==> src/rtl/overdrive_pkg.sv <==
// Shared types and constants for the overdrive saturator initiator.
// Contents: FSM state enum, unity gains, Q1.15 saturation limits, gain clamp.
// Used by overdrive_driver and q_mul_shift.
package overdrive_pkg;

   typedef enum logic [2:0] {
      ST_IDLE,
      ST_PREGAIN,
      ST_WAIT,
      ST_POSTGAIN,
      ST_MIX
   } state_t;

   localparam logic [7:0]        DRIVE_UNITY = 8'h10;
   localparam logic [8:0]        GAIN_UNITY  = 9'd256;
   localparam logic signed [15:0] SAT_MAX    = 16'sh7FFF;
   // Symmetric range: -32768 is never produced so the tanh core sees a balanced input.
   localparam logic signed [15:0] SAT_MIN    = -16'sh7FFF;

   function automatic logic [8:0] clamp_gain(input logic [8:0] g);
      return (g > GAIN_UNITY) ? GAIN_UNITY : g;
   endfunction

endpackage

==> src/rtl/q_mul_shift.sv <==
// Signed x unsigned multiply, arithmetic right shift, optional Q1.15 saturation.
// Latency: combinational. Backpressure: none.
// Ports: a_i signed operand, b_i unsigned gain, y_o 16-bit signed result.
module q_mul_shift
   import overdrive_pkg::*;
#(
   parameter int AW    = 16,
   parameter int BW    = 8,
   parameter int SHIFT = 4,
   parameter bit SAT   = 1'b0
) (
   input  logic signed [AW-1:0] a_i,
   input  logic        [BW-1:0] b_i,
   output logic signed [15:0]   y_o
);

   // Signed times zero-extended unsigned never needs more than AW+BW bits.
   localparam int PW = AW + BW;
   localparam logic signed [PW-1:0] HI = PW'(SAT_MAX);
   localparam logic signed [PW-1:0] LO = PW'(SAT_MIN);

   logic signed [PW-1:0] a_ext;
   logic signed [PW-1:0] b_ext;
   logic signed [PW-1:0] prod;
   logic signed [PW-1:0] shifted;

   always_comb begin
      a_ext   = {{BW{a_i[AW-1]}}, a_i};
      b_ext   = {{AW{1'b0}}, b_i};
      prod    = a_ext * b_ext;
      shifted = prod >>> SHIFT;
      if (SAT && (shifted > HI)) begin
         y_o = SAT_MAX;
      end else if (SAT && (shifted < LO)) begin
         y_o = SAT_MIN;
      end else begin
         y_o = 16'(shifted);
      end
   end

endmodule

==> src/rtl/overdrive_driver.sv <==
// Overdrive initiator: drive gain + saturate, tanh core handshake, level gain and dry/wet mix.
// Latency: accept->tanh_din_valid 2 cycles; tanh_dout_valid->sample_out_valid 3 cycles.
// Backpressure: none upstream; one-deep pending slot, overwrite sets sticky overrun.
// Ports: sample_in/_valid in, drive/level/mix controls, clear_flags, tanh_* handshake,
//        sample_out/_valid out, busy, overrun, timeout.
module overdrive_driver
   import overdrive_pkg::*;
#(
   parameter int TIMEOUT_CYCLES = 256,
   parameter int TIMEOUT_W      = 9
) (
   input  logic               clk,
   input  logic               rst_n,
   input  logic        [15:0] sample_in,
   input  logic               sample_in_valid,
   input  logic        [7:0]  drive,
   input  logic        [8:0]  level,
   input  logic        [8:0]  mix,
   input  logic               clear_flags,
   output logic        [15:0] tanh_din,
   output logic               tanh_din_valid,
   input  logic        [15:0] tanh_dout,
   input  logic               tanh_dout_valid,
   output logic        [15:0] sample_out,
   output logic               sample_out_valid,
   output logic               busy,
   output logic               overrun,
   output logic               timeout
);

   localparam int DRIVE_FRAC = $clog2(DRIVE_UNITY);
   localparam int GAIN_FRAC  = $clog2(GAIN_UNITY);
   localparam logic [TIMEOUT_W-1:0] CNT_LAST = TIMEOUT_W'(TIMEOUT_CYCLES - 1);

   state_t                state_q, state_d;
   logic signed [15:0]    dry_q, dry_d;
   logic        [7:0]     drive_q, drive_d;
   logic        [8:0]     level_q, level_d;
   logic        [8:0]     mix_q, mix_d;
   logic                  pend_vld_q, pend_vld_d;
   logic        [15:0]    pend_dat_q, pend_dat_d;
   logic [TIMEOUT_W-1:0]  cnt_q, cnt_d;
   logic signed [15:0]    tanh_res_q, tanh_res_d;
   logic signed [15:0]    wet_q, wet_d;
   logic        [15:0]    tanh_din_q, tanh_din_d;
   logic                  tanh_din_vld_q, tanh_din_vld_d;
   logic        [15:0]    sample_out_q, sample_out_d;
   logic                  sample_out_vld_q, sample_out_vld_d;
   logic                  overrun_q, overrun_d;
   logic                  timeout_q, timeout_d;

   logic signed [15:0]    pre_sat;
   logic signed [15:0]    wet_mul;
   logic        [8:0]     inv_mix;
   logic signed [25:0]    mix_acc;
   logic signed [15:0]    mix_out;
   logic                  take;
   logic        [15:0]    take_dat;
   logic                  ovr_set;
   logic                  to_set;

   q_mul_shift #(.AW(16), .BW(8), .SHIFT(DRIVE_FRAC), .SAT(1'b1)) u_pregain (
      .a_i (dry_q),
      .b_i (drive_q),
      .y_o (pre_sat)
   );

   q_mul_shift #(.AW(16), .BW(9), .SHIFT(GAIN_FRAC), .SAT(1'b0)) u_postgain (
      .a_i (tanh_res_q),
      .b_i (level_q),
      .y_o (wet_mul)
   );

   // Crossfade; mix_q <= 256 so the weighted sum stays inside 25 bits.
   always_comb begin
      inv_mix = GAIN_UNITY - mix_q;
      mix_acc = $signed({{10{wet_q[15]}}, wet_q}) * $signed({17'd0, mix_q})
              + $signed({{10{dry_q[15]}}, dry_q}) * $signed({17'd0, inv_mix});
      mix_out = 16'(mix_acc >>> GAIN_FRAC);
   end

   always_comb begin
      state_d          = state_q;
      dry_d            = dry_q;
      drive_d          = drive_q;
      level_d          = level_q;
      mix_d            = mix_q;
      pend_vld_d       = pend_vld_q;
      pend_dat_d       = pend_dat_q;
      cnt_d            = cnt_q;
      tanh_res_d       = tanh_res_q;
      wet_d            = wet_q;
      tanh_din_d       = tanh_din_q;
      tanh_din_vld_d   = 1'b0;
      sample_out_d     = sample_out_q;
      sample_out_vld_d = 1'b0;
      ovr_set          = 1'b0;
      to_set           = 1'b0;
      // An older pending sample always goes ahead of a fresh one.
      take             = pend_vld_q | sample_in_valid;
      take_dat         = pend_vld_q ? pend_dat_q : sample_in;

      case (state_q)
         ST_IDLE: begin
            if (take) begin
               dry_d   = take_dat;
               drive_d = drive;
               level_d = clamp_gain(level);
               mix_d   = clamp_gain(mix);
               state_d = ST_PREGAIN;
            end
         end
         ST_PREGAIN: begin
            tanh_din_d     = pre_sat;
            tanh_din_vld_d = 1'b1;
            cnt_d          = '0;
            state_d        = ST_WAIT;
         end
         ST_WAIT: begin
            if (tanh_dout_valid) begin
               tanh_res_d = tanh_dout;
               state_d    = ST_POSTGAIN;
            end else if (cnt_q == CNT_LAST) begin
               // Core gave up on: pass the dry sample through so the stream keeps its rate.
               to_set           = 1'b1;
               sample_out_d     = dry_q;
               sample_out_vld_d = 1'b1;
               state_d          = ST_IDLE;
            end else begin
               cnt_d = cnt_q + TIMEOUT_W'(1);
            end
         end
         ST_POSTGAIN: begin
            wet_d   = wet_mul;
            state_d = ST_MIX;
         end
         ST_MIX: begin
            sample_out_d     = mix_out;
            sample_out_vld_d = 1'b1;
            state_d          = ST_IDLE;
         end
         default: state_d = ST_IDLE;
      endcase

      // Pending slot: in IDLE a full slot is drained and simultaneously refilled
      // by a new arrival, which is not an overrun.
      if (sample_in_valid) begin
         if (state_q != ST_IDLE) begin
            pend_vld_d = 1'b1;
            pend_dat_d = sample_in;
            ovr_set    = pend_vld_q;
         end else if (pend_vld_q) begin
            pend_dat_d = sample_in;
         end
      end else if ((state_q == ST_IDLE) && pend_vld_q) begin
         pend_vld_d = 1'b0;
      end

      overrun_d = (overrun_q & ~clear_flags) | ovr_set;
      timeout_d = (timeout_q & ~clear_flags) | to_set;
   end

   always_ff @(posedge clk or negedge rst_n) begin
      if (!rst_n) begin
         state_q          <= ST_IDLE;
         dry_q            <= '0;
         drive_q          <= '0;
         level_q          <= '0;
         mix_q            <= '0;
         pend_vld_q       <= 1'b0;
         pend_dat_q       <= '0;
         cnt_q            <= '0;
         tanh_res_q       <= '0;
         wet_q            <= '0;
         tanh_din_q       <= '0;
         tanh_din_vld_q   <= 1'b0;
         sample_out_q     <= '0;
         sample_out_vld_q <= 1'b0;
         overrun_q        <= 1'b0;
         timeout_q        <= 1'b0;
      end else begin
         state_q          <= state_d;
         dry_q            <= dry_d;
         drive_q          <= drive_d;
         level_q          <= level_d;
         mix_q            <= mix_d;
         pend_vld_q       <= pend_vld_d;
         pend_dat_q       <= pend_dat_d;
         cnt_q            <= cnt_d;
         tanh_res_q       <= tanh_res_d;
         wet_q            <= wet_d;
         tanh_din_q       <= tanh_din_d;
         tanh_din_vld_q   <= tanh_din_vld_d;
         sample_out_q     <= sample_out_d;
         sample_out_vld_q <= sample_out_vld_d;
         overrun_q        <= overrun_d;
         timeout_q        <= timeout_d;
      end
   end

   assign tanh_din         = tanh_din_q;
   assign tanh_din_valid   = tanh_din_vld_q;
   assign sample_out       = sample_out_q;
   assign sample_out_valid = sample_out_vld_q;
   assign busy             = (state_q != ST_IDLE);
   assign overrun          = overrun_q;
   assign timeout          = timeout_q;

endmodule

==> config.mk <==
export PLATFORM = ihp-sg13g2
export DESIGN_NAME = overdrive_driver
export DESIGN_NICKNAME = d
export VERILOG_FILES = /design/src/rtl/overdrive_pkg.sv /design/src/rtl/q_mul_shift.sv /design/src/rtl/overdrive_driver.sv
export SDC_FILE = /design/constraint.sdc
export NUM_CORES = 2
export LEC_CHECK = 0
export BUFFER_PORTS_ARGS = -buffer_cell sg13g2_buf_2
export CAP_MARGIN = 20
export CORE_MARGIN = 20
export CORE_UTILIZATION = 65
export CTS_CLUSTER_SIZE = 7
export DETAILED_ROUTE_END_ITERATION = 7
export PLACE_DENSITY = 0.79
export SLEW_MARGIN = 20
export SYNTH_ARGS = -nofsm -noshare
export SYNTH_HDL_FRONTEND = slang
export SYNTH_SLANG_ARGS = --single-unit
==> constraint.sdc <==
create_clock -name clk -period 5.7 [get_ports clk]
set_input_delay 0.285 -clock clk [delete_from_list [all_inputs] [get_ports clk]]
set_output_delay 0.285 -clock clk [all_outputs]
set_load 0.005 [all_outputs]
Word-level counts from Yosys, hierarchy flattened
Index checks and enable logic that the tools add are counted.
{"block": "totals", "register_bits": 139, "out_inout_bits": 37, "elab_cells": 85}
{"block": "classes", "addsub": 3, "mul": 4, "n_lt_le_gt_ge": 4, "n_eq_ne": 11, "muxes": 27, "n_bitwise": 6, "n_reduce_logical": 14}
{"operator": "$mux 16", "n": 7}
{"operator": "$mul 16x10->24", "n": 3}
{"operator": "$mux 9", "n": 4}
{"operator": "$pmux 16 s2", "n": 1}
{"operator": "$add 24x24->24", "n": 1}
{"operator": "$mul 16x9->24", "n": 1}
{"operator": "$gt 20x16->1 const B", "n": 1}
{"operator": "$lt 20x16->1 const B", "n": 1}
{"operator": "$gt 9x9->1 const B", "n": 2}
{"operator": "$pmux 9 s2", "n": 1}
{"operator": "$pmux 3 s4", "n": 1}
{"operator": "$reduce_and 2->1", "n": 5}
{"operator": "$add 9x1->9 const B", "n": 1}
{"operator": "$eq 9x8->1 const B", "n": 1}
{"operator": "$mux 1", "n": 9}
{"operator": "$mux 3", "n": 3}
{"operator": "$sub 9x9->9 const A", "n": 1}
{"operator": "$ne 2x2->1 const B", "n": 4}
{"operator": "$reduce_bool 2->1", "n": 4}
{"operator": "$eq 3x2->1 const B", "n": 2}
{"operator": "$reduce_and 3->1", "n": 2}
{"operator": "$eq 3x1->1 const B", "n": 1}
{"operator": "$eq 3x3->1 const B", "n": 1}
{"operator": "$logic_not 3->1", "n": 1}
{"operator": "8 further kinds", "n": 11}

Logic depth before layout (Yosys ltp)
{"block": "depth", "depth_word": 5, "depth_mapped": 40, "mapped_depth_nobuf": 26}

Hierarchy
From an unflattened synthesis, not the netlist that was laid out.
{"block": "hier_totals", "hier_cells": 5665, "hier_area_um2": 62831.4}
{"mod": "overdrive_driver", "n_inst": 1, "cells_per_inst": 3331, "area_per_inst_um2": 39077.1, "seq_area_each_um2": 6809.4}
{"mod": "q_mul_shift (u_postgain)", "n_inst": 1, "cells_per_inst": 1184, "area_per_inst_um2": 12029.7, "seq_area_each_um2": 0.0}
{"mod": "q_mul_shift (u_pregain)", "n_inst": 1, "cells_per_inst": 1150, "area_per_inst_um2": 11724.5, "seq_area_each_um2": 0.0}

Least setup slack after synthesis
No wires, ideal clock.
{"block": "synth_path", "path_kind": "flip-flop to flip-flop", "start": "reg mix_q[1]", "end": "reg sample_out_q[12] (netlist: sample_out[12])", "setup_time_ns": 0.126, "arrival_ns": 4.357, "required_ns": 5.574, "path_slack_ns": 1.217, "stages_incl_launch_ff": 37, "n_path_buf": 10, "synth_period_minus_slack_ns": 4.483, "cell_sequence": "dfrbpq_1 buf_8 nor4_2 buf_8 buf_16 mux2_1 a221oi_1 o21ai_1 nand2_2 xor2_1 buf_4 xor2_1 xnor2_1 a21oi_2 xor2_1 mux2_1 or3_1 buf_2 and2_1 xnor2_1 a221oi_1 a221oi_1 buf_2 a221oi_1 buf_4 o21ai_1 buf_4 a221oi_1 buf_2 a221oi_1 nor2_2 buf_8 a221oi_1 or3_1 a221oi_1 xnor2_1 o21ai_1"}
{"block": "synth_between", "elab_chain_cells": 4}
{"item": "from (decl)", "line_no": "overdrive_driver.sv:39", "text": "logic [8:0] mix_q, mix_d;"}
{"item": "from (signal assigned)", "line_no": "overdrive_driver.sv:186", "text": "mix_q <= mix_d;"}
{"item": "$sub 9x9->9", "line_no": "overdrive_driver.sv:76", "text": "inv_mix = GAIN_UNITY - mix_q;"}
{"item": "$mul 16x10->24", "line_no": "overdrive_driver.sv:78", "text": "+ $signed({{10{dry_q[15]}}, dry_q}) * $signed({17'd0, inv_mix});"}
{"item": "$add 24x24->24 (*)", "line_no": "overdrive_driver.sv:78"}
{"item": "$pmux 16 s2 (*)", "line_no": "overdrive_driver.sv:103", "text": "case (state_q)"}
{"item": "to (signal assigned)", "line_no": "overdrive_driver.sv:194", "text": "sample_out_q <= sample_out_d;"}
{"item": "to (decl)", "line_no": "overdrive_driver.sv:47", "text": "logic [15:0] sample_out_q, sample_out_d;"}
Every way passes the cells marked *; elsewhere a longest branch is shown, timed or not.
A chain may end at the register's enable or synchronous reset.

Worst setup path in the final report
{"block": "layout_path", "start": "reg mix_q[2]", "end": "reg sample_out_q[12] (netlist: sample_out[12])"}
The elaborated chain is that of the path after synthesis.

==> results.md <==
Synthesis:
- The number of nets in the synthesized netlist is 5680.
- In the synthesized netlist, the cells that appear most often are 878 x sg13g2_nand2_1, 692 x sg13g2_xnor2_1, 657 x sg13g2_o21ai_1, 408 x sg13g2_nor2_1, 379 x sg13g2_buf_1.
- The predominant post-synthesis flop cell is sg13g2_dfrbpq_1.
- Yosys attributes the largest share of cell area to sg13g2_xnor2_1 16%, sg13g2_dfrbpq_1 11%, sg13g2_nand2_1 10%.
- Counting flops and latches in the post-synthesis netlist gives 139.
- For this run, the number of Yosys warnings is 1.
- After technology mapping, the gate count stands at 5617.
- The area of the mapped netlist is 61500 um2.
- The fraction of the yosys area taken by sequential cells is 0.111.
- The post-synthesis cell type count is 38.
- The mean instance size in the synthesized netlist is 11.0 um2.
- The cell type contributing the most total cell area after synthesis is sg13g2_xnor2_1.
- The most frequent cell after synthesis is sg13g2_nand2_1.
- The share of synthesized area in the top cell type comes to 0.163.

STA:
- The number of hold violations in the final report is 0.
- The minimum hold slack is roughly 0.13 ns.
- The final max-slew violation count is 0.
- The clock arrives with roughly 0.012 ns of skew.
- The portion of the clock cycle consumed by the worst path in the final layout is 0.959.
- Measured against its own limit, the worst slew margin works out to 0.749.
- The number of max-fanout violations in the final report was 1.
- The worst setup margin is approximately 0.23 ns.
- The clock period minus final worst setup slack is roughly 5.5 ns.
- Setup repair after global routing could not meet its margin everywhere.
- The actual transition at the worst max-transition pin is ~0.63 ns.
- The maximum achievable frequency is roughly 180 MHz.
- Setup violations remaining at the end of the flow were counted as 0.
- The aggregate negative setup slack is 0 ns.

Setup path:
- The largest individual stage delay along the critical path comes from the cell sg13g2_xor2_1.
- The class of the most critical setup path is reg2reg.
- The startpoint of the worst register-to-register path is mix_q[2].
- The endpoint required time on the critical path is ~5.9 ns.
- The most numerous cell type found on the critical path is sg13g2_a221oi_1.
- STA classifies the critical path endpoint as a flip-flop.
- The logic depth of the worst register-to-register path is 31.
- The worst setup path startpoint is mix_q[2].
- The worst-path maximum fanout is 8.
- The worst setup path is launched from a flip-flop.
- STA puts the critical path data arrival time at between 5 and 6 ns.
- The longest individual stage delay on the worst path is 0.26 ns.

Clocking:
- CTS built an H-tree with a depth of 5.
- The clock tree from TritonCTS is built.
- The clock reaches the later pin of the worst-skew pair after ~0.31 ns.
- Clock-pin slew was measured on the worst setup and hold paths at 0.02 ns.
- Buffers inserted during clock tree synthesis total 49.
- Clock tree synthesis selected as its root buffer the cell sg13g2_buf_16.
- CTS saw 139 sinks.
- No sink is reached through more buffers than the 3 on the longest clock path.

Job:
- Max-cap violations in this run came to 0.

Route:
- Dividing the detail-routed wire length by the instance count gives 24.7 um.
- The first detailed-routing pass ran for 7 iterations.
- The starting DRC count in detailed routing is approximately 3100.
- The detailed-route DRC error count is 0.
- The total wire length after detailed routing is 140000 um.
- The count of nets left with antenna violations once routing finished came out at 0.
- The count of vias placed by the detailed router is 37805.
- The average via count per standard cell is 6.67.

Placement:
- Once detailed placement completed, the half-perimeter wirelength came to 115000 um.
- Port buffering added 99 buffers.
- The post-placement setup slack is 0.156 ns.
- The last weighted congestion value of the routability-driven placer is 0.560.
- The number of placed instances, taps included, is about 5600.

Global route:
- Entering global routing, the biggest net connects 17 pins.
- The number of antenna violations at the first check in global routing is 0.
- The global-route usage over all layers is 0.146.
- The number of global-route vias before repair was around 34000.
- The first-pass GRT wire length is roughly 220000 um.
- Summed over all layers, the global routing overflow is 0.

Cells and area:
- The number of antenna diodes is 0.
- The fraction of layout instances using a drive strength above 1 is 0.0337.
- Counting the fill cells in the layout gives approximately 5000.
- Compared with the post-synthesis result, the final layout area differs by 1.83%.
- The post-route non-filler standard cell count is 5669.
- The total number of nets in the final design is between 5000 and 6000.

Floorplan:
- The x dimension of the die is 348 um.
- The die covers 121000 um2.
- Across the placement rows, the number of tap cells is 0.
- The number of standard-cell rows in the floorplan is 80.
- For this configuration, the core starts out at a cell density of 0.662.
- For this design the top-level I/O count stands at 100.
- The die is 348 um tall.
- After floorplanning, the core was sized to cover 92900 um2.

Run status:
- The run finished, with violations left.
- The final reports fail on max-fanout violations.

Hold path:
- The startpoint identified for the worst hold timing path is clear_flags.
- The class of the tightest hold or removal check is in2reg.
- The number of cells on the worst hold path is 2.
-- stage by stage --
step                       util  cell area [um2]
after floorplan               -            61500
after global placement    0.648            60200
after detailed placement  0.648            60200
after CTS                 0.673            62500
after global routing      0.674            62700
final                     0.674            62700
-- cells by family (layout without fill, tap and decap cells) --
group / after synthesis / in the layout / synth area share
xor+xnor: 923 / 923 / 0.218
buf+inv: 740 / 792 / 0.104
compound gates: 1329 / 1329 / 0.213
mux: 97 / 97 / 0.0286
simple gates: 2389 / 2389 / 0.326
flops: 139 / 139 / 0.111
-- routing by layer --
metal   vias up  wire (um)  global-route usage
Metal5        -        376                   0
Metal4       66      14900              0.0151
Metal2    16811      67800               0.371
Metal3     2126      56800               0.215
Metal1    18802          -                   -
-- registers in the layout, indices dropped and copies added (netlist names), 9 cells and up --
signal,cells
mix_q,9
cnt_q,9
level_q,9
tanh_res_q,16
wet_q,16
tanh_din,16
pend_dat_q,16
dry_q,16
sample_out,16
-- final timing paths --
path | end | slack (ns)
worst min-delay path | timeout | 0.13
worst max-delay path | sample_out[12] | 0.23
worst max register to register | sample_out[12] | 0.23
min in group asynchronous | cnt_q[8] | 0.20
worst min register to register | tanh_din[15] | 0.29
max in group asynchronous | wet_q[0] | 4.24
-- layout make-up --
class	instances	area (um2)	area share
clock buffer	49	2220	0.0355
clock inverter	11	59.9	0.000956
inverter	163	891	0.0142
multi-input combinational	4738	48300	0.771
sequential	139	6810	0.109
timing repair buffer	569	4350	0.0694
-- layout by cell type, fill, tap and decap left out, types with 40 or more instances in the layout --
| cell | netlist | final |
|---|---|---|
| sg13g2_nand2b_1 | 187 | 187 |
| sg13g2_a221oi_1 | 69 | 69 |
| sg13g2_nand4_1 | 68 | 68 |
| sg13g2_nor3_1 | 134 | 133 |
| sg13g2_buf_2 | 116 | 112 |
| sg13g2_or2_1 | 128 | 128 |
| sg13g2_nor2_1 | 408 | 408 |
| sg13g2_a21oi_1 | 365 | 365 |
| sg13g2_buf_1 | 379 | 455 |
| sg13g2_dfrbpq_1 | 139 | 139 |
| sg13g2_nand3b_1 | 40 | 40 |
| sg13g2_buf_16 | 7 | 49 |
| sg13g2_a22oi_1 | 125 | 125 |
| sg13g2_xor2_1 | 231 | 231 |
| sg13g2_a21o_1 | 104 | 104 |
| sg13g2_nand3_1 | 153 | 153 |
| sg13g2_xnor2_1 | 692 | 692 |
| sg13g2_nor2b_1 | 107 | 107 |
| sg13g2_o21ai_1 | 657 | 657 |
| sg13g2_nand2_1 | 878 | 878 |
| sg13g2_inv_1 | 161 | 172 |
| sg13g2_and2_1 | 155 | 155 |
| sg13g2_mux2_1 | 97 | 97 |
-- repair_timing --
| action | 4_1_cts | 5_1_grt |
|---|---|---|
| endpoints found under the hold margin | 0 | 0 |
| hold buffers | 0 | 0 |
| gates resized for setup | 0 | 1 |
| setup buffers | 0 | 15 |
| endpoints found under the setup margin | 0 | 20 |
-- worst max-delay path: cells and delay by family (launching register included) --
family                 cells  cell delay (ns)
AO/OA/AOI/OAI             10             1.59
XOR/XNOR                   5             0.98
buffers and inverters      5             0.87
flip-flops                 1             0.22
multiplexers               1             0.16
AND/OR/NAND/NOR           10             1.53
Power is left out: the tool's default activity adds up to more than one toggle a clock period on the data nets, which glitch-free logic cannot reach.
